[src/rtl/dmem_pkg.sv]
// Shared types and constants for the data-memory access controller.
// Holds size encodings, FSM states, the latched request and default base.
package dmem_pkg;

   localparam logic [31:0] DMEM_BASE_DEFAULT = 32'h1001_0000;

   localparam logic [1:0] SZ_WORD = 2'b00;
   localparam logic [1:0] SZ_HALF = 2'b01;
   localparam logic [1:0] SZ_BYTE = 2'b10;
   localparam logic [1:0] SZ_ILL  = 2'b11;

   typedef enum logic [2:0] {
      ST_IDLE,
      ST_RD,
      ST_WAIT,
      ST_WR,
      ST_DONE
   } state_t;

   typedef struct packed {
      logic        we;
      logic [1:0]  size;
      logic [1:0]  lane;
      logic [31:0] wdata;
   } req_t;

endpackage

[src/rtl/store_lane_merge.sv]
// Combinational merge of a right-justified byte/half into a RAM word.
// Ports: old_word, wdata, size, lane in; merged out (word size passes wdata).
module store_lane_merge
   import dmem_pkg::*;
(
   input  logic [31:0] old_word,
   input  logic [31:0] wdata,
   input  logic [1:0]  size,
   input  logic [1:0]  lane,
   output logic [31:0] merged
);

   always_comb begin
      merged = old_word;
      case (size)
         SZ_HALF: begin
            if (lane[1]) merged[31:16] = wdata[15:0];
            else         merged[15:0]  = wdata[15:0];
         end
         SZ_BYTE: begin
            case (lane)
               2'd0:    merged[7:0]   = wdata[7:0];
               2'd1:    merged[15:8]  = wdata[7:0];
               2'd2:    merged[23:16] = wdata[7:0];
               default: merged[31:24] = wdata[7:0];
            endcase
         end
         default: merged = wdata;
      endcase
   end

endmodule

[src/rtl/dmem_access_ctrl.sv]
// Sequences loads, word stores and read-modify-write sb/sh on a word RAM.
// Ports: req_* handshake in, mem_* registered RAM strobes out, rsp_* pulse out.
module dmem_access_ctrl
   import dmem_pkg::*;
#(
   parameter logic [31:0] DMEM_BASE = DMEM_BASE_DEFAULT,
   parameter int          MEM_AW    = 11
) (
   input  logic              clk,
   input  logic              rst_n,
   input  logic              req_valid,
   output logic              req_ready,
   input  logic              req_we,
   input  logic [1:0]        req_size,
   input  logic [31:0]       req_addr,
   input  logic [31:0]       req_wdata,
   output logic              mem_en,
   output logic              mem_we,
   output logic [MEM_AW-1:0] mem_addr,
   output logic [31:0]       mem_wdata,
   input  logic [31:0]       mem_rdata,
   output logic              rsp_valid,
   output logic              rsp_err,
   output logic [31:0]       rsp_rdata
);

   localparam logic [32:0] SPAN = 33'd4 << MEM_AW;

   state_t      state;
   req_t        lat;
   logic [31:0] off;
   logic        err;
   logic [31:0] merged;

   assign off = req_addr - DMEM_BASE;

   // Range uses the raw address so a wrapped offset below base is caught.
   always_comb begin
      err = 1'b0;
      if (req_addr < DMEM_BASE)            err = 1'b1;
      if ({1'b0, off} >= SPAN)             err = 1'b1;
      if (req_size == SZ_ILL)              err = 1'b1;
      if (req_size == SZ_WORD && off[1:0] != 2'd0) err = 1'b1;
      if (req_size == SZ_HALF && off[0])   err = 1'b1;
   end

   store_lane_merge u_merge (
      .old_word (mem_rdata),
      .wdata    (lat.wdata),
      .size     (lat.size),
      .lane     (lat.lane),
      .merged   (merged)
   );

   // mem_* are set on the edge entering RD/WR so they are pure registers.
   always_ff @(posedge clk or negedge rst_n) begin
      if (!rst_n) begin
         state     <= ST_IDLE;
         lat       <= '0;
         req_ready <= 1'b1;
         mem_en    <= 1'b0;
         mem_we    <= 1'b0;
         mem_addr  <= '0;
         mem_wdata <= '0;
         rsp_valid <= 1'b0;
         rsp_err   <= 1'b0;
         rsp_rdata <= '0;
      end else begin
         case (state)
            ST_IDLE: begin
               if (req_valid) begin
                  lat <= '{we: req_we, size: req_size,
                           lane: off[1:0], wdata: req_wdata};
                  req_ready <= 1'b0;
                  if (err) begin
                     state     <= ST_DONE;
                     rsp_valid <= 1'b1;
                     rsp_err   <= 1'b1;
                  end else if (req_we && req_size == SZ_WORD) begin
                     state     <= ST_WR;
                     mem_en    <= 1'b1;
                     mem_we    <= 1'b1;
                     mem_addr  <= off[MEM_AW+1:2];
                     mem_wdata <= req_wdata;
                  end else begin
                     state    <= ST_RD;
                     mem_en   <= 1'b1;
                     mem_we   <= 1'b0;
                     mem_addr <= off[MEM_AW+1:2];
                  end
               end
            end
            ST_RD: begin
               state  <= ST_WAIT;
               mem_en <= 1'b0;
            end
            ST_WAIT: begin
               if (lat.we) begin
                  state     <= ST_WR;
                  mem_en    <= 1'b1;
                  mem_we    <= 1'b1;
                  mem_wdata <= merged;
               end else begin
                  state     <= ST_DONE;
                  rsp_valid <= 1'b1;
                  rsp_rdata <= mem_rdata;
               end
            end
            ST_WR: begin
               state     <= ST_DONE;
               mem_en    <= 1'b0;
               mem_we    <= 1'b0;
               rsp_valid <= 1'b1;
            end
            ST_DONE: begin
               state     <= ST_IDLE;
               rsp_valid <= 1'b0;
               rsp_err   <= 1'b0;
               req_ready <= 1'b1;
            end
            default: begin
               state     <= ST_IDLE;
               mem_en    <= 1'b0;
               mem_we    <= 1'b0;
               rsp_valid <= 1'b0;
               rsp_err   <= 1'b0;
               req_ready <= 1'b1;
            end
         endcase
      end
   end

endmodule
[config.mk]
export PLATFORM = ihp-sg13g2
export DESIGN_NAME = dmem_access_ctrl
export DESIGN_NICKNAME = d
export VERILOG_FILES = /design/src/rtl/dmem_pkg.sv /design/src/rtl/store_lane_merge.sv /design/src/rtl/dmem_access_ctrl.sv
export SDC_FILE = /design/constraint.sdc
export NUM_CORES = 1
export LEC_CHECK = 0
export BUFFER_PORTS_ARGS = -buffer_cell sg13g2_buf_2
export CORE_ASPECT_RATIO = 1.75
export CORE_MARGIN = 20
export CORE_UTILIZATION = 36
export DETAILED_ROUTE_END_ITERATION = 8
export SLEW_MARGIN = 20
export SYNTH_ARGS = -nofsm -noshare
export SYNTH_HDL_FRONTEND = slang
export SYNTH_HIERARCHICAL = 1
export SYNTH_SLANG_ARGS = --single-unit
[constraint.sdc]
create_clock -name clk -period 3.35 [get_ports clk]
set_input_delay 0.1675 -clock clk [delete_from_list [all_inputs] [get_ports clk]]
set_output_delay 0.1675 -clock clk [all_outputs]
set_load 0.05 [all_outputs]
[ihp-sg13g2_excerpts/config.mk]
# Some lines of ihp-sg13g2/config.mk
# The design's config.mk overrides what is set with ?=.
export DONT_USE_CELLS += \
sg13g2_lgcp_1 \
sg13g2_sighold \
sg13g2_slgcp_1 \
sg13g2_dfrbp_2
export CORE_MARGIN ?= 17.5
export PLACE_DENSITY ?= 0.65
export MIN_ROUTING_LAYER    ?= Metal2
export MAX_ROUTING_LAYER    ?= Metal5
[ihp-sg13g2_excerpts/tech.lef]
# Some lines of ihp-sg13g2/lef/sg13g2_tech.lef
LAYER Metal2
  TYPE ROUTING ;
  DIRECTION VERTICAL ;
  PITCH 0.48 ;
  WIDTH 0.20 ;
END Metal2
LAYER Metal3
  TYPE ROUTING ;
  DIRECTION HORIZONTAL ;
  PITCH 0.42 ;
  WIDTH 0.20 ;
END Metal3
LAYER Metal4
  TYPE ROUTING ;
  DIRECTION VERTICAL ;
  PITCH 0.48 ;
  WIDTH 0.20 ;
END Metal4
LAYER Metal5
  TYPE ROUTING ;
  DIRECTION HORIZONTAL ;
  PITCH 0.42 ;
  WIDTH 0.20 ;
END Metal5
# Some lines of ihp-sg13g2/lef/sg13g2_stdcell.lef
SITE CoreSite
  CLASS CORE ;
  SIZE 0.48 BY 3.78 ;
END CoreSite
[ihp-sg13g2_excerpts/setRC.tcl]
# Some lines of ihp-sg13g2/setRC.tcl
# Resistance in kohm and capacitance in pF, per um of wire. Final timing uses extracted values instead.
set_layer_rc -layer Metal2 -resistance 2.53519E-03 -capacitance 1.69121E-04
set_layer_rc -layer Metal3 -resistance 1.54329E-03 -capacitance 1.82832E-04
set_layer_rc -layer Metal4 -resistance 6.31424E-04 -capacitance 1.66454E-04
set_layer_rc -layer Metal5 -resistance 6.84051E-04 -capacitance 8.57431E-05
set_wire_rc -signal -resistance 2.07259E-03 -capacitance 1.73072E-04
set_wire_rc -clock -resistance 2.48603E-03 -capacitance 1.44812E-04
[ihp-sg13g2_excerpts/cells.lib]
/* Excerpt of the cell library that the flow read, with its values unchanged. Cells: for some kinds
   of gate, the type with the most total area after synthesis (run 1). It also covers part of the
   worst setup path after synthesis (run 1). Delay tables are given for some arcs of that path. Of
   an arc's conditions, only those that set its delay on the path are kept. Further tables are
   examples, with their first few index points only. Everything else is left out. */
/* ihp-sg13g2/lib/sg13g2_stdcell_typ_1p20V_25C.lib */
library (sg13g2_stdcell_typ_1p20V_25C) {
  delay_model : table_lookup;
  capacitive_load_unit (1,pf);
  leakage_power_unit : "1pW";
  time_unit : "1ns";
  voltage_unit : "1V";
  input_threshold_pct_fall : 50;
  input_threshold_pct_rise : 50;
  nom_temperature : 25;
  nom_voltage : 1.2;
  output_threshold_pct_fall : 50;
  output_threshold_pct_rise : 50;
  slew_lower_threshold_pct_fall : 20;
  slew_lower_threshold_pct_rise : 20;
  slew_upper_threshold_pct_fall : 80;
  slew_upper_threshold_pct_rise : 80;
  operating_conditions (sg13g2_stdcell_typ_1p20V_25C) {
    process : 1;
    temperature : 25;
    voltage : 1.2;
  }
  power_lut_template (POWER_7x7ds1) {
    variable_1 : input_transition_time;
    variable_2 : total_output_net_capacitance;
  }
  lu_table_template (TIMING_DELAY_7x7ds1) {
    variable_1 : input_net_transition;
    variable_2 : total_output_net_capacitance;
  }
  power_lut_template (passive_POWER_7x1ds1) {
    variable_1 : input_transition_time;
  }
  cell (sg13g2_a21o_1) {
    area : 12.7008;
    pin (X) {
      direction : "output";
      function : "((A1*A2)+B1)";
      timing () {
        related_pin : "A2";
        timing_sense : positive_unate;
        timing_type : combinational;
        when : "!B1";
        cell_fall (TIMING_DELAY_7x7ds1) {
          index_1 ("0.0186, 0.0966, 0.174, 0.3294, 0.6408, 1.263, 2.5074");
          index_2 ("0.001, 0.0234, 0.039, 0.0648, 0.108, 0.18, 0.3");
          values ( \
            "0.100553, 0.165033, 0.201213, 0.259171, 0.355489, 0.515701, 0.782203", \
            "0.131804, 0.196942, 0.23306, 0.291116, 0.387456, 0.548023, 0.814058", \
            "0.153553, 0.220067, 0.256482, 0.31468, 0.411171, 0.57123, 0.837844", \
            "0.18601, 0.25557, 0.292401, 0.350942, 0.447564, 0.607951, 0.87445", \
            "0.229472, 0.306266, 0.343796, 0.40263, 0.499519, 0.660145, 0.926723", \
            "0.282862, 0.371853, 0.412092, 0.472445, 0.56862, 0.728643, 0.996356", \
            "0.351107, 0.459021, 0.503041, 0.567354, 0.664991, 0.826321, 1.09324" \
          );
        }
      }
    }
    pin (A1) {
      direction : "input";
      capacitance : 0.00271758;
    }
    pin (A2) {
      direction : "input";
      capacitance : 0.00280734;
    }
    pin (B1) {
      direction : "input";
      capacitance : 0.00263163;
    }
  }
  cell (sg13g2_a22oi_1) {
    area : 10.8486;
    cell_leakage_power : 138.865;
    pin (Y) {
      direction : "output";
      function : "!((A1*A2)+(B1*B2))";
    }
    pin (A1) {
      direction : "input";
      capacitance : 0.00310361;
    }
    pin (A2) {
      direction : "input";
      capacitance : 0.00309569;
    }
    pin (B1) {
      direction : "input";
      capacitance : 0.00303787;
    }
    pin (B2) {
      direction : "input";
      capacitance : 0.00301539;
    }
  }
  cell (sg13g2_buf_8) {
    area : 23.5872;
    pin (X) {
      direction : "output";
      function : "A";
      timing () {
        related_pin : "A";
        timing_sense : positive_unate;
        timing_type : combinational;
        cell_fall (TIMING_DELAY_7x7ds1) {
          index_1 ("0.0186, 0.0966, 0.174, 0.3294, 0.6408, 1.263, 2.5074");
          index_2 ("0.001, 0.1872, 0.312, 0.5184, 0.864, 1.44, 2.4");
          values ( \
            "0.0630408, 0.128584, 0.164302, 0.222447, 0.319423, 0.480942, 0.749679", \
            "0.100198, 0.166951, 0.202729, 0.260967, 0.357986, 0.519298, 0.787991", \
            "0.124937, 0.193854, 0.229647, 0.287936, 0.384826, 0.546217, 0.814808", \
            "0.160674, 0.234479, 0.270332, 0.328381, 0.425315, 0.58644, 0.855168", \
            "0.209615, 0.292884, 0.329405, 0.386781, 0.483137, 0.643491, 0.912004", \
            "0.270826, 0.368124, 0.405768, 0.465241, 0.5607, 0.720198, 0.98756", \
            "0.347584, 0.465706, 0.509064, 0.569767, 0.666411, 0.82741, 1.09411" \
          );
        }
      }
    }
    pin (A) {
      direction : "input";
      capacitance : 0.00856578;
    }
  }
  cell (sg13g2_dfrbpq_1) {
    area : 48.9888;
    cell_leakage_power : 510.516;
    pin (Q) {
      direction : "output";
      function : "IQ";
    }
    pin (CLK) {
      direction : "input";
      capacitance : 0.00276968;
      internal_power () {
        rise_power (passive_POWER_7x1ds1) {
          index_1 ("0.0186, 0.0966, 0.174");
          values ( \
            "0.0110468, 0.0106605, 0.0106869" \
          );
        }
      }
    }
    pin (D) {
      direction : "input";
      capacitance : 0.00141962;
    }
    pin (RESET_B) {
      direction : "input";
      capacitance : 0.00508666;
    }
    ff (IQ,IQN) {
      clear : "RESET_B'";
      clocked_on : "CLK";
      next_state : "D";
    }
  }
  cell (sg13g2_mux2_1) {
    area : 18.144;
    cell_leakage_power : 246.339;
    pin (X) {
      direction : "output";
      function : "(!S*A0)+(S*A1)";
      internal_power () {
        related_pin : "S";
        rise_power (POWER_7x7ds1) {
          index_1 ("0.0186, 0.0966, 0.174");
          index_2 ("0.001, 0.0234");
          values ( \
            "0.00907677, 0.00945737", \
            "0.00898543, 0.00934673", \
            "0.00895423, 0.00924473" \
          );
        }
      }
    }
    pin (A0) {
      direction : "input";
      capacitance : 0.00278055;
    }
    pin (A1) {
      direction : "input";
      capacitance : 0.00288461;
    }
    pin (S) {
      direction : "input";
      capacitance : 0.00505031;
    }
  }
}
# Cells and area after synthesis (run 1), for the excerpt's cell types
# cell count total_area_um2
set synth_cell_usage {}
lappend synth_cell_usage {dfrbpq_1 120 5878.7}
lappend synth_cell_usage {mux2_1 175 3175.2}
lappend synth_cell_usage {a22oi_1 20 217.0}
lappend synth_cell_usage {buf_8 2 47.2}
lappend synth_cell_usage {a21o_1 1 12.7}
lappend synth_cell_usage {{other types (24)} 168 1573.1}
lappend synth_cell_usage {{all cells} 486 10903.8}

# Worst setup path after synthesis (run 1), arc by arc
# OpenSTA, ideal clock, no wires.
dict set report synth_launch {
  path_kind {input -> register}
  port_arrival_ns 0.1675
}
# cell arc edge_in_out input_transition_ns fanout load_pF cell_delay_ns out_arrival_ns
set synth_arcs {}
lappend synth_arcs {nor4_2 {A to Y} {fall to rise} 0.0000 2 0.0060 0.1354 0.3029}
lappend synth_arcs {nand3_1 {B to Y} {rise to fall} 0.1123 1 0.0025 0.0924 0.3952}
lappend synth_arcs {or4_1 {B to X} {fall to fall} 0.0564 4 0.0119 0.2365 0.6318}
lappend synth_arcs {a21o_1 {A2 to X} {fall to fall} 0.0705 1 0.0084 0.1429 0.7746}
lappend synth_arcs {buf_8 {A to X} {fall to fall} 0.0435 6 0.0653 0.0977 0.8723}
lappend synth_arcs {buf_16 {A to X} {fall to fall} 0.0403 10 0.0500 0.0822 0.9545}
lappend synth_arcs {mux2_1 {S to X} {fall to rise} 0.0260 1 0.0014 0.1200 1.0745}
dict set report synth_capture {
  t_arrival_ns 1.0745
  required_ns 3.2292
  path_slack_ns 2.1547
}

==> results of run 1 <==
metrics by stage:
step                      setup WS, ns  util [%]  total power, mW  hold WS, ns
final                             1.51      51.1             4.53       0.0212
after global routing              1.47      51.1             4.68      0.00481
after CTS                         1.56      50.4             4.54     0.000137
after detailed placement          1.54      41.9             2.50        0.295
after global placement            1.58      41.9             2.49        0.281
after floorplan                   2.15         -             2.35        0.265
sequential cells by signal, indices dropped and copies added, names as in the netlist:
register,cells
lat,37
mem_wdata,32
rsp_rdata,32
mem_addr,11
state,3
mem_en,1
mem_we,1
req_ready,1
rsp_err,1
rsp_valid,1
synth_stat cells, drive strengths merged:
| cell type | instances | area [um^2] |
|---|---|---|
| nor3 | 4 | 36.3 |
| nand2 | 25 | 185 |
| nor2b | 7 | 67.1 |
| nand3 | 6 | 54.4 |
| a21o | 1 | 12.7 |
| a221oi | 1 | 14.5 |
| inv | 15 | 83.5 |
| nand3b | 1 | 12.7 |
| o21ai | 16 | 145 |
| a21oi | 21 | 191 |
| nor2 | 22 | 167 |
| or4 | 1 | 14.5 |
| mux2 | 175 | 3180 |
| a22oi | 20 | 217 |
| dfrbpq | 120 | 5880 |
| nor4 | 4 | 54.4 |
| buf | 29 | 426 |
| nand2b | 6 | 59.9 |
| and2 | 12 | 109 |
worst paths after layout:
| kind | start | to | slack (ns) | cells after the start |
|---|---|---|---|---|
| min | req_wdata[0] | lat[0]$_DFFE_PN0P_ | 0.02 | 2 |
| max in group asynchronous | rst_n | mem_addr[5]$_DFFE_PN0P_ | 1.92 | 6 |
| min reg2reg | rsp_err$_DFFE_PN0P_ | rsp_err$_DFFE_PN0P_ | 0.30 | 2 |
| min in group asynchronous | rst_n | rsp_err$_DFFE_PN0P_ | 0.38 | 2 |
| max reg2reg | state[1]$_DFFE_PN0P_ | mem_wdata[29]$_DFFE_PN0P_ | 1.69 | 8 |
| max | req_size[0] | mem_wdata[29]$_DFFE_PN0P_ | 1.51 | 10 |
metal layers:
metal	vias to the layer above	track usage (%)
Metal1	2488	-
Metal2	2332	21.0
Metal3	97	12.0
Metal4	2	0.0871
Metal5	-	0
report_power, final:
group	internal (mW)	total [mW]	switching, mW
logic	0.245	0.465	0.219
registers	2.02	2.08	0.0594
clock network	1.42	1.99	0.569
repair_timing:
| action | CTS | global route |
|---|---|---|
| gates resized for setup | 0 | 0 |
| hold endpoints to repair | 59 | 15 |
| hold buffers | 59 | 14 |
cell type report:
type,instances,area [um^2],area share [%]
Timing Repair Buffer,301,3180,20.9
Inverter,15,83.5,0.549
Clock buffer,49,1500,9.90
Sequential cell,120,5880,38.7
Multi-Input combinational cell,322,4520,29.7
Clock inverter,8,43.5,0.286
cells by family after synthesis:
family	share of synthesized area (%)
flops	53.9
simple gates	6.97
buf+inv	4.68
compound gates	5.32
mux	29.1
critical path: cells and delay by family:
kind	cells	cell delay, ns
buf+inv	5	1.07
compound gates	2	0.36
simple gates	2	0.27
mux	1	0.21
==> run_results.csv, run 1 <==
group,metric,value,unit
run_status,violations,"max-fanout violations",
synth,ys_seq_area_share,53.9,%
global_route,overflow,0,
timing,hold_viol_final,0,
critical_path,critPathMaxFanout,7,
synth,synth.avg_cell_area,22.4,um^2
synth,synth_seq_cells,120,
route,drt_wl_total,27700,um
clocking,clk_pin_slew,0.02,ns
timing,drv_slew,0,
synth,netlist_instances,486,
global_route,grt_first_pass_wirelength,40500,um
timing,tns,0,ns
route,ant_nets,0,
die,start_util,36.7,%
critical_path,worstPathRequired,3.60,ns
clocking,clock_latency,0.38,ns
placement,gp_congestion,0.579,
clocking,postCtsSetupBuffers,0,
clocking,cts-buffers-inserted,49,
die,die_w,172,um
critical_path,endpoint_kind,"register",
die,core_area,29700,um^2
run_status,run_status,"finished with violations",
layout,final_common_cell,"buf_2",
clocking,clk_path_buf_depth,3,
global_route,grt_start_max_net_pins,17,
critical_path,arrival,2.09,ns
power_and_ir_drop,peakVddDrop,2080,uV
power_and_ir_drop,power_leakage,1050,nW
global_route,grt_pass1_vias,5386,
layout,syn2layout_area_growth,39.4,%
global_route,grt_usage,8.03,%
die,taps,0,
timing,setup-violations-final,0,
critical_path,start_kind,"primary input",
critical_path,max_stage_delay,0.36,ns
route,routed.top_layer,"Metal5",
clocking,clock_sinks,120,
placement,place_inst,685,
clocking,htree_levels,5,
timing,worst_slew_pin_slew,0.731,ns
route,post_drt_via_cell_ratio,6.04,
route,wire_per_inst,34.0,um
critical_path,crit_chain,"dlygate4sd3_1 > buf_2 > nand2b_1 > a22oi_1 > or4_1 > a21o_1 > buf_1 > buf_1 > buf_1 > mux2_1",
route,wl_metal2,15400,um
timing,fmaxAchievable,0.542,GHz
synth,synth.net_count,588,
placement,dp_hpwl,21400,um
route,via_count,4919,
route,drc,0,
layout,nFillCells,1618,
die,rows,60,
synth,ys_types,29,
timing,period_minus_slack,1.84,ns
layout,mostFrequentLayoutCells,"181 x buf_2, 175 x mux2_1, 120 x dfrbpq_1",
layout,finalInstanceArea,15200,um^2
clocking,cts_tree,"built",
route,metal4_length,522,um
synth,ys.warnings.count,4,
route,first_pass_iters,4,
route,drt_iter0_markers,216,
timing,rsz0062_at_grt,"false",
placement,dpl_cell_area,12500,um^2
layout,diodes,0,
timing,drv_fanout,1,
critical_path,crit_type,"in -> reg",
global_route,antenna_found_initial,0,
die,fp.dieH,270,um
layout,drive_gt1_share,29.1,%
clocking,cts_root_buf,"buf_8",
synth,syn_area,10900,um^2
die,dieArea,46400,um^2
placement,io_buffers,181,
route,wl_metal3,11800,um
flow_run,max-cap-violations,0,
timing,finClkSkew,0.0270,ns
critical_path,cp_slowest_cell,"dlygate4sd3_1",
die,io_pins,182,
layout,finalNonFillerCells,815,
timing,relSlewSlack,70.9,%
power_and_ir_drop,power_density,298,nW/um^2
layout,fin_nets,911,
critical_path,cpMostUsedCell,"buf_1",
worst_hold_path,hp-class,"in -> reg",
timing,timing.final.crit_share,55.0,%
Note: power is estimated with default switching activity, not from simulation.
==> run 2: changes to the inputs <==
- clock period: 3.35 -> 1.7 ns (I/O delays scaled with it)
==> run 2 against run 1 <==
Compared with the run above:
- the flow still finishes with violations (max-fanout violations)
- critical path depth shrank 2
- register-to-register slack worse by 1.5 ns
- via count rose by 0.20%
- die area is the same
- clock power grew 96%
- total power rose by 97%
- sequential share of layout area shrank 0.52 points
- wire length grew 0.78%
- core utilization grew 0.70 points
- non-clock buffer count increased by 15
- clock skew fell by 0.019 ns
- largest cell class unchanged
==> run_results.csv, run 2 (synthesis results as in run 1) <==
group,metric,value,unit
timing,finClkSkew,0.00777,ns
route,drt_iter0_markers,221,
critical_path,endpoint_kind,"register",
route,ant_nets,0,
worst_hold_path,whs_path_depth,5,
route,drt_wl_total,27900,um
power_and_ir_drop,p_clk_share,43.7,%
global_route,grt_first_pass_wirelength,41100,um
layout,largest_register_ffs,37,
clocking,clock_sinks,120,
clocking,clk_path_buf_depth,3,
layout,fin_nets,926,
layout,top_regs,"lat x37, mem_wdata x32, rsp_rdata x32",
critical_path,crit_type,"in -> reg",
layout,diodes,0,
clocking,cts_root_buf,"buf_8",
critical_path,critPathMaxFanout,8,
route,metal4_length,597,um
layout,syn2layout_area_growth,41.3,%
critical_path,worstPathRequired,1.94,ns
power_and_ir_drop,p_comb_share,10.5,%
layout,finalInstanceArea,15400,um^2
power_and_ir_drop,p_int,7.27,mW
clocking,cts-buffers-inserted,49,
global_route,grt_pass1_vias,5482,
die,die_w,172,um
timing,setup-violations-final,0,
worst_hold_path,hp-start,"req_valid",
global_route,overflow,0,
die,io_pins,182,
layout,final_common_cell,"buf_2",
timing,drv_slew,0,
power_and_ir_drop,peakVddDrop,9050,uV
die,rows,60,
critical_path,r2r_end,"mem_wdata[4]$_DFFE_PN0P_",
timing,fmaxAchievable,0.656,GHz
timing,period_minus_slack,1.52,ns
route,drc,0,
timing,rsz0062_at_grt,"false",
route,wire_per_inst,33.6,um
die,fp.dieH,270,um
clocking,htree_levels,5,
die,core_area,29700,um^2
route,post_drt_via_cell_ratio,5.94,
placement,dpl_cell_area,12500,um^2
critical_path,cp_slowest_cell,"dlygate4sd3_1",
power_and_ir_drop,swShare,18.6,%
clocking,postCtsSetupBuffers,0,
layout,drive_gt1_share,29.5,%
global_route,grt_start_max_net_pins,17,
die,dieArea,46400,um^2
critical_path,start_kind,"primary input",
route,via_count,4929,
placement,gp_congestion,0.589,
route,wl_metal3,11900,um
layout,finish.utilization,51.8,%
timing,relSlewSlack,72.8,%
timing,hold_viol_final,0,
power_and_ir_drop,p_seq_share,45.7,%
die,start_util,36.7,%
clocking,cts_tree,"built",
layout,mostFrequentLayoutCells,"187 x buf_2, 175 x mux2_1, 120 x dfrbpq_1",
global_route,antenna_found_initial,0,
critical_path,rr_startpoint,"lat[35]$_DFFE_PN0P_",
timing,drv_fanout,1,
run_status,violations,"max-fanout violations",
critical_path,crit_chain,"dlygate4sd3_1 > buf_2 > nand2b_1 > a22oi_1 > or4_1 > a21o_1 > buf_1 > mux2_1",
run_status,run_status,"finished with violations",
timing,tns,0,ns
critical_path,r2r_slack,0.18,ns
route,wl_metal2,15400,um
global_route,grt_usage,8.13,%
clocking,clk_pin_slew,0.03,ns
placement,io_buffers,181,
critical_path,max_stage_delay,0.36,ns
power_and_ir_drop,power_leakage,1040,nW
flow_run,max-cap-violations,0,
die,taps,0,
clocking,clock_latency,0.37,ns
timing,timing.final.crit_share,89.6,%
critical_path,arrival,1.77,ns
power_and_ir_drop,power_density,580,nW/um^2
route,first_pass_iters,4,
layout,top_register,"lat",
power_and_ir_drop,netSwitchingPower,1.67,mW
timing,worst_slew_pin_slew,0.683,ns
critical_path,reg2regPathDepth,5,
placement,dp_hpwl,21400,um
worst_hold_path,holdPathEnd,"req_ready$_DFFE_PN1P_",
worst_hold_path,hp-class,"in -> reg",
run 2: cell types whose count changed in the layout (fill, tap and decap cells not counted), sizes merged:
cell	before	now
dlygate4sd3	73	81
buf	277	284
run 2: how the worst max path moves through the flow:
| stage | to | start | slack (ns) | depth (start not counted) |
|---|---|---|---|---|
| 3_5_place_dp | mem_wdata[26]$_DFFE_PN0P_ | req_addr[19] | 0.17 | 7 |
| 5_1_grt | mem_wdata[4]$_DFFE_PN0P_ | lat[35]$_DFFE_PN0P_ | 0.08 | 5 |
| 4_1_cts | mem_wdata[4]$_DFFE_PN0P_ | lat[35]$_DFFE_PN0P_ | 0.18 | 5 |
| 2_1_floorplan | mem_wdata[0]$_DFFE_PN0P_ | lat[34]$_DFFE_PN0P_ | 0.57 | 7 |
| 3_3_place_gp | mem_wdata[2]$_DFFE_PN0P_ | req_addr[19] | 0.23 | 7 |
| 6_report | mem_wdata[4]$_DFFE_PN0P_ | req_size[0] | 0.18 | 8 |
run 2: cell type report:
| cell class | instances | area, um^2 |
|---|---|---|
| Clock buffer | 49 | 1500 |
| Clock inverter | 8 | 43.5 |
| Fill cell | 1582 | 14300 |
| Inverter | 15 | 83.5 |
| Multi-Input combinational cell | 322 | 4520 |
| Sequential cell | 120 | 5880 |
| Timing Repair Buffer | 316 | 3380 |
run 2: critical path, delay by kind of cell:
kind	cells	cell delay [ns]
AOI/OAI and AO/OA	2	0.45
buffers and inverters	3	0.74
muxes	1	0.22
and+or+nand+nor	2	0.27
run 2: layer usage:
| metal | GRT usage, % | share of wire (%) |
|---|---|---|
| Metal4 | 0 | 2.1 |
| Metal2 | 21.4 | 55 |
| Metal5 | 0 | 0 |
| Metal3 | 12.1 | 43 |
run 2: power by group through the flow:
stage               clock (mW)  sequential [mW]  combinational, mW
finish                    3.91             4.09              0.942
global route              4.08             4.11               1.02
CTS                       3.94             4.09              0.936
detailed placement           0             4.12              0.814
global placement             0             4.11              0.790
floorplan                    0             4.14              0.497
run 2: stage by stage:
| stage | total power [mW] | setup WS (ns) | std cells | hold slack [ns] |
|---|---|---|---|---|
| 5_1_grt | 9.21 | 0.0843 | 830 | 0.0293 |
| 4_1_cts | 8.97 | 0.184 | 830 | 0.00737 |
| 3_3_place_gp | 4.90 | 0.227 | 692 | 0.281 |
| 3_5_place_dp | 4.93 | 0.175 | 692 | 0.278 |
| 2_1_floorplan | 4.64 | 0.566 | 486 | 0.182 |
| 6_report | 8.94 | 0.176 | 830 | 0.0279 |
run 2: what timing repair did:
item,in CTS,in global routing
endpoints found under the hold margin,91,0
hold buffers,81,0
gates resized for setup,0,0
==> run 3: changes to the inputs <==
- CORE_MARGIN: 20 -> 22
==> run 3 against run 2 <==
Compared with the run above:
- the run still ends with max-fanout violations unresolved
- critical endpoint is now mem_en$_DFFE_PN0P_
- first-iteration DRC count up 22%
- sequential cell count unchanged
- cell count up 0.24%
==> run_results.csv, run 3 (synthesis results as in run 1) <==
group,metric,value,unit
run_status,run_status,"finished with violations",
critical_path,arrival,1.90,ns
route,drc,0,
global_route,overflow,0,
critical_path,critPathMaxFanout,2,
global_route,grt_pass1_vias,5426,
route,first_pass_iters,4,
layout,nFillCells,1566,
timing,finClkSkew,0.0266,ns
clocking,cts_tree,"built",
clocking,clk_pin_slew,0.02,ns
critical_path,rr_startpoint,"lat[34]$_DFFE_PN0P_",
clocking,cts_root_buf,"buf_8",
critical_path,reg2regPathDepth,6,
power_and_ir_drop,p_int,7.27,mW
placement,gp_congestion,0.576,
placement,dp_hpwl,21600,um
global_route,antenna_found_initial,0,
die,io_pins,182,
placement,io_buffers,181,
critical_path,crit_chain,"dlygate4sd3_1 > buf_2 > nor4_2 > nand2_1 > dlygate4sd3_1 > nor4_1 > dlygate4sd3_1 > a21oi_1 > nor2_1",
run_status,violations,"max-fanout violations",
critical_path,endpoint_kind,"register",
timing,drv_fanout,1,
clocking,htree_levels,5,
route,ant_nets,0,
flow_run,max-cap-violations,0,
critical_path,endpoint,"mem_en$_DFFE_PN0P_",
critical_path,path_buf_inv,4,
critical_path,r2r_end,"mem_wdata[19]$_DFFE_PN0P_",
critical_path,max_stage_delay,0.46,ns
timing,drv_slew,0,
die,fp.dieH,274,um
critical_path,start_kind,"primary input",
global_route,grt_start_max_net_pins,17,
timing,worst_slew_pin_slew,0.519,ns
clocking,cts-buffers-inserted,49,
die,taps,0,
layout,top_regs,"lat x37, mem_wdata x32, rsp_rdata x32",
die,start_util,36.7,%
worst_hold_path,hp-class,"in -> reg",
critical_path,path_depth,9,
timing,finalWorstSetupSlack,0.0493,ns
global_route,grt_usage,7.92,%
route,post_drt_via_cell_ratio,5.90,
layout,finalNonFillerCells,832,
power_and_ir_drop,netSwitchingPower,1.67,mW
die,rows,60,
layout,finish.utilization,52.0,%
power_and_ir_drop,peakVddDrop,8810,uV
route,drt_wl_total,28200,um
timing,relSlewSlack,79.3,%
clocking,clock_latency,0.38,ns
layout,syn2layout_area_growth,41.7,%
die,dieArea,48100,um^2
power_and_ir_drop,power_density,579,nW/um^2
global_route,grt_first_pass_wirelength,41800,um
power_and_ir_drop,p_comb_share,10.4,%
critical_path,r2r_slack,0.22,ns
route,wire_per_inst,33.9,um
power_and_ir_drop,p_clk_share,43.8,%
layout,top_register,"lat",
critical_path,cp_slowest_cell,"dlygate4sd3_1",
timing,period_minus_slack,1.65,ns
route,drt_iter0_markers,269,
timing,setup-violations-final,0,
critical_path,crit_type,"in -> reg",
die,core_area,29700,um^2
timing,fmaxAchievable,0.606,GHz
placement,place_inst,691,
critical_path,cpMostUsedCell,"dlygate4sd3_1",
timing,rsz0062_at_grt,"false",
placement,post-place-ws,0.210,ns
die,die_w,176,um
power_and_ir_drop,swShare,18.6,%
timing,timing.final.crit_share,97.1,%
timing,tns,0,ns
critical_path,worstPathRequired,1.95,ns
timing,hold_viol_final,0,
layout,fin_nets,928,
layout,final_common_cell,"buf_2",
critical_path,startpoint,"req_addr[23]",
route,via_count,4909,
layout,drive_gt1_share,29.3,%
clocking,ctsResizeCount,0,
layout,diodes,0,
clocking,clock_sinks,120,
layout,mostFrequentLayoutCells,"185 x buf_2, 175 x mux2_1, 120 x dfrbpq_1",
critical_path,crit_family,"buffers and inverters",
clocking,clk_path_buf_depth,3,
layout,largest_register_ffs,37,
power_and_ir_drop,power_leakage,1040,nW
power_and_ir_drop,p_seq_share,45.8,%
run 3: cell type report:
type                       count  area, um^2  share of cell area [%]
clock buffer                  49        1500                    9.73
clock inverter                 8        43.5                   0.282
inverter                      15        83.5                   0.540
multi-input combinational    322        4520                    29.2
sequential                   120        5880                    38.0
timing repair buffer         318        3430                    22.2
run 3: worst min path at each step:
| stage | startpoint | to | slack [ns] | cells past startpoint |
|---|---|---|---|---|
| 2_1_floorplan | rst_n | lat[0]$_DFFE_PN0P_ | 0.18 | 0 |
| 5_1_grt | req_addr[19] | mem_we$_DFFE_PN0P_ | 0.02 | 5 |
| 6_report | req_addr[19] | mem_we$_DFFE_PN0P_ | 0.09 | 5 |
| 4_1_cts | req_addr[21] | mem_en$_DFFE_PN0P_ | 0.03 | 6 |
| 3_5_place_dp | req_addr[6] | mem_addr[4]$_DFFE_PN0P_ | 0.28 | 2 |
| 3_3_place_gp | rsp_err$_DFFE_PN0P_ | rsp_err$_DFFE_PN0P_ | 0.28 | 2 |
run 3: metal layers:
layer | up-vias | wire, um | global-route usage, %
Metal3 | 67 | 12100 | 11.8
Metal4 | 2 | 331 | 0.0558
Metal1 | 2521 | - | -
Metal5 | - | 8 | 0
Metal2 | 2319 | 15700 | 20.8
run 3: what timing repair did:
item                                    4_1_cts  5_1_grt
endpoints found under the setup margin        0        0
hold endpoints to repair                     92        1
hold buffers                                 81        3
setup buffers                                 0        0
run 3: power by group through the flow:
stage                     Sequential (mW)  Combinational [mW]  Clock [mW]
after floorplan                      4.14               0.497           0
after global placement               4.12               0.783           0
after detailed placement             4.13               0.804           0
after CTS                            4.10               0.924        3.94
after global routing                 4.12                1.00        4.12
final                                4.10               0.930        3.91
run 3: worst min-delay path: cells and delay by family:
kind                   cells  cell delay [ns]
buffers and inverters      1             0.06
and+or+nand+nor            3             0.20
AOI/OAI and AO/OA          1             0.09
run 3: stage by stage:
step	area, um^2	hold WS (ns)	power [mW]
final	15500	0.0945	8.94
after global routing	15500	0.0223	9.24
after CTS	15400	0.0313	8.97
after detailed placement	12500	0.283	4.93
after global placement	12500	0.280	4.91
after floorplan	10900	0.182	4.64
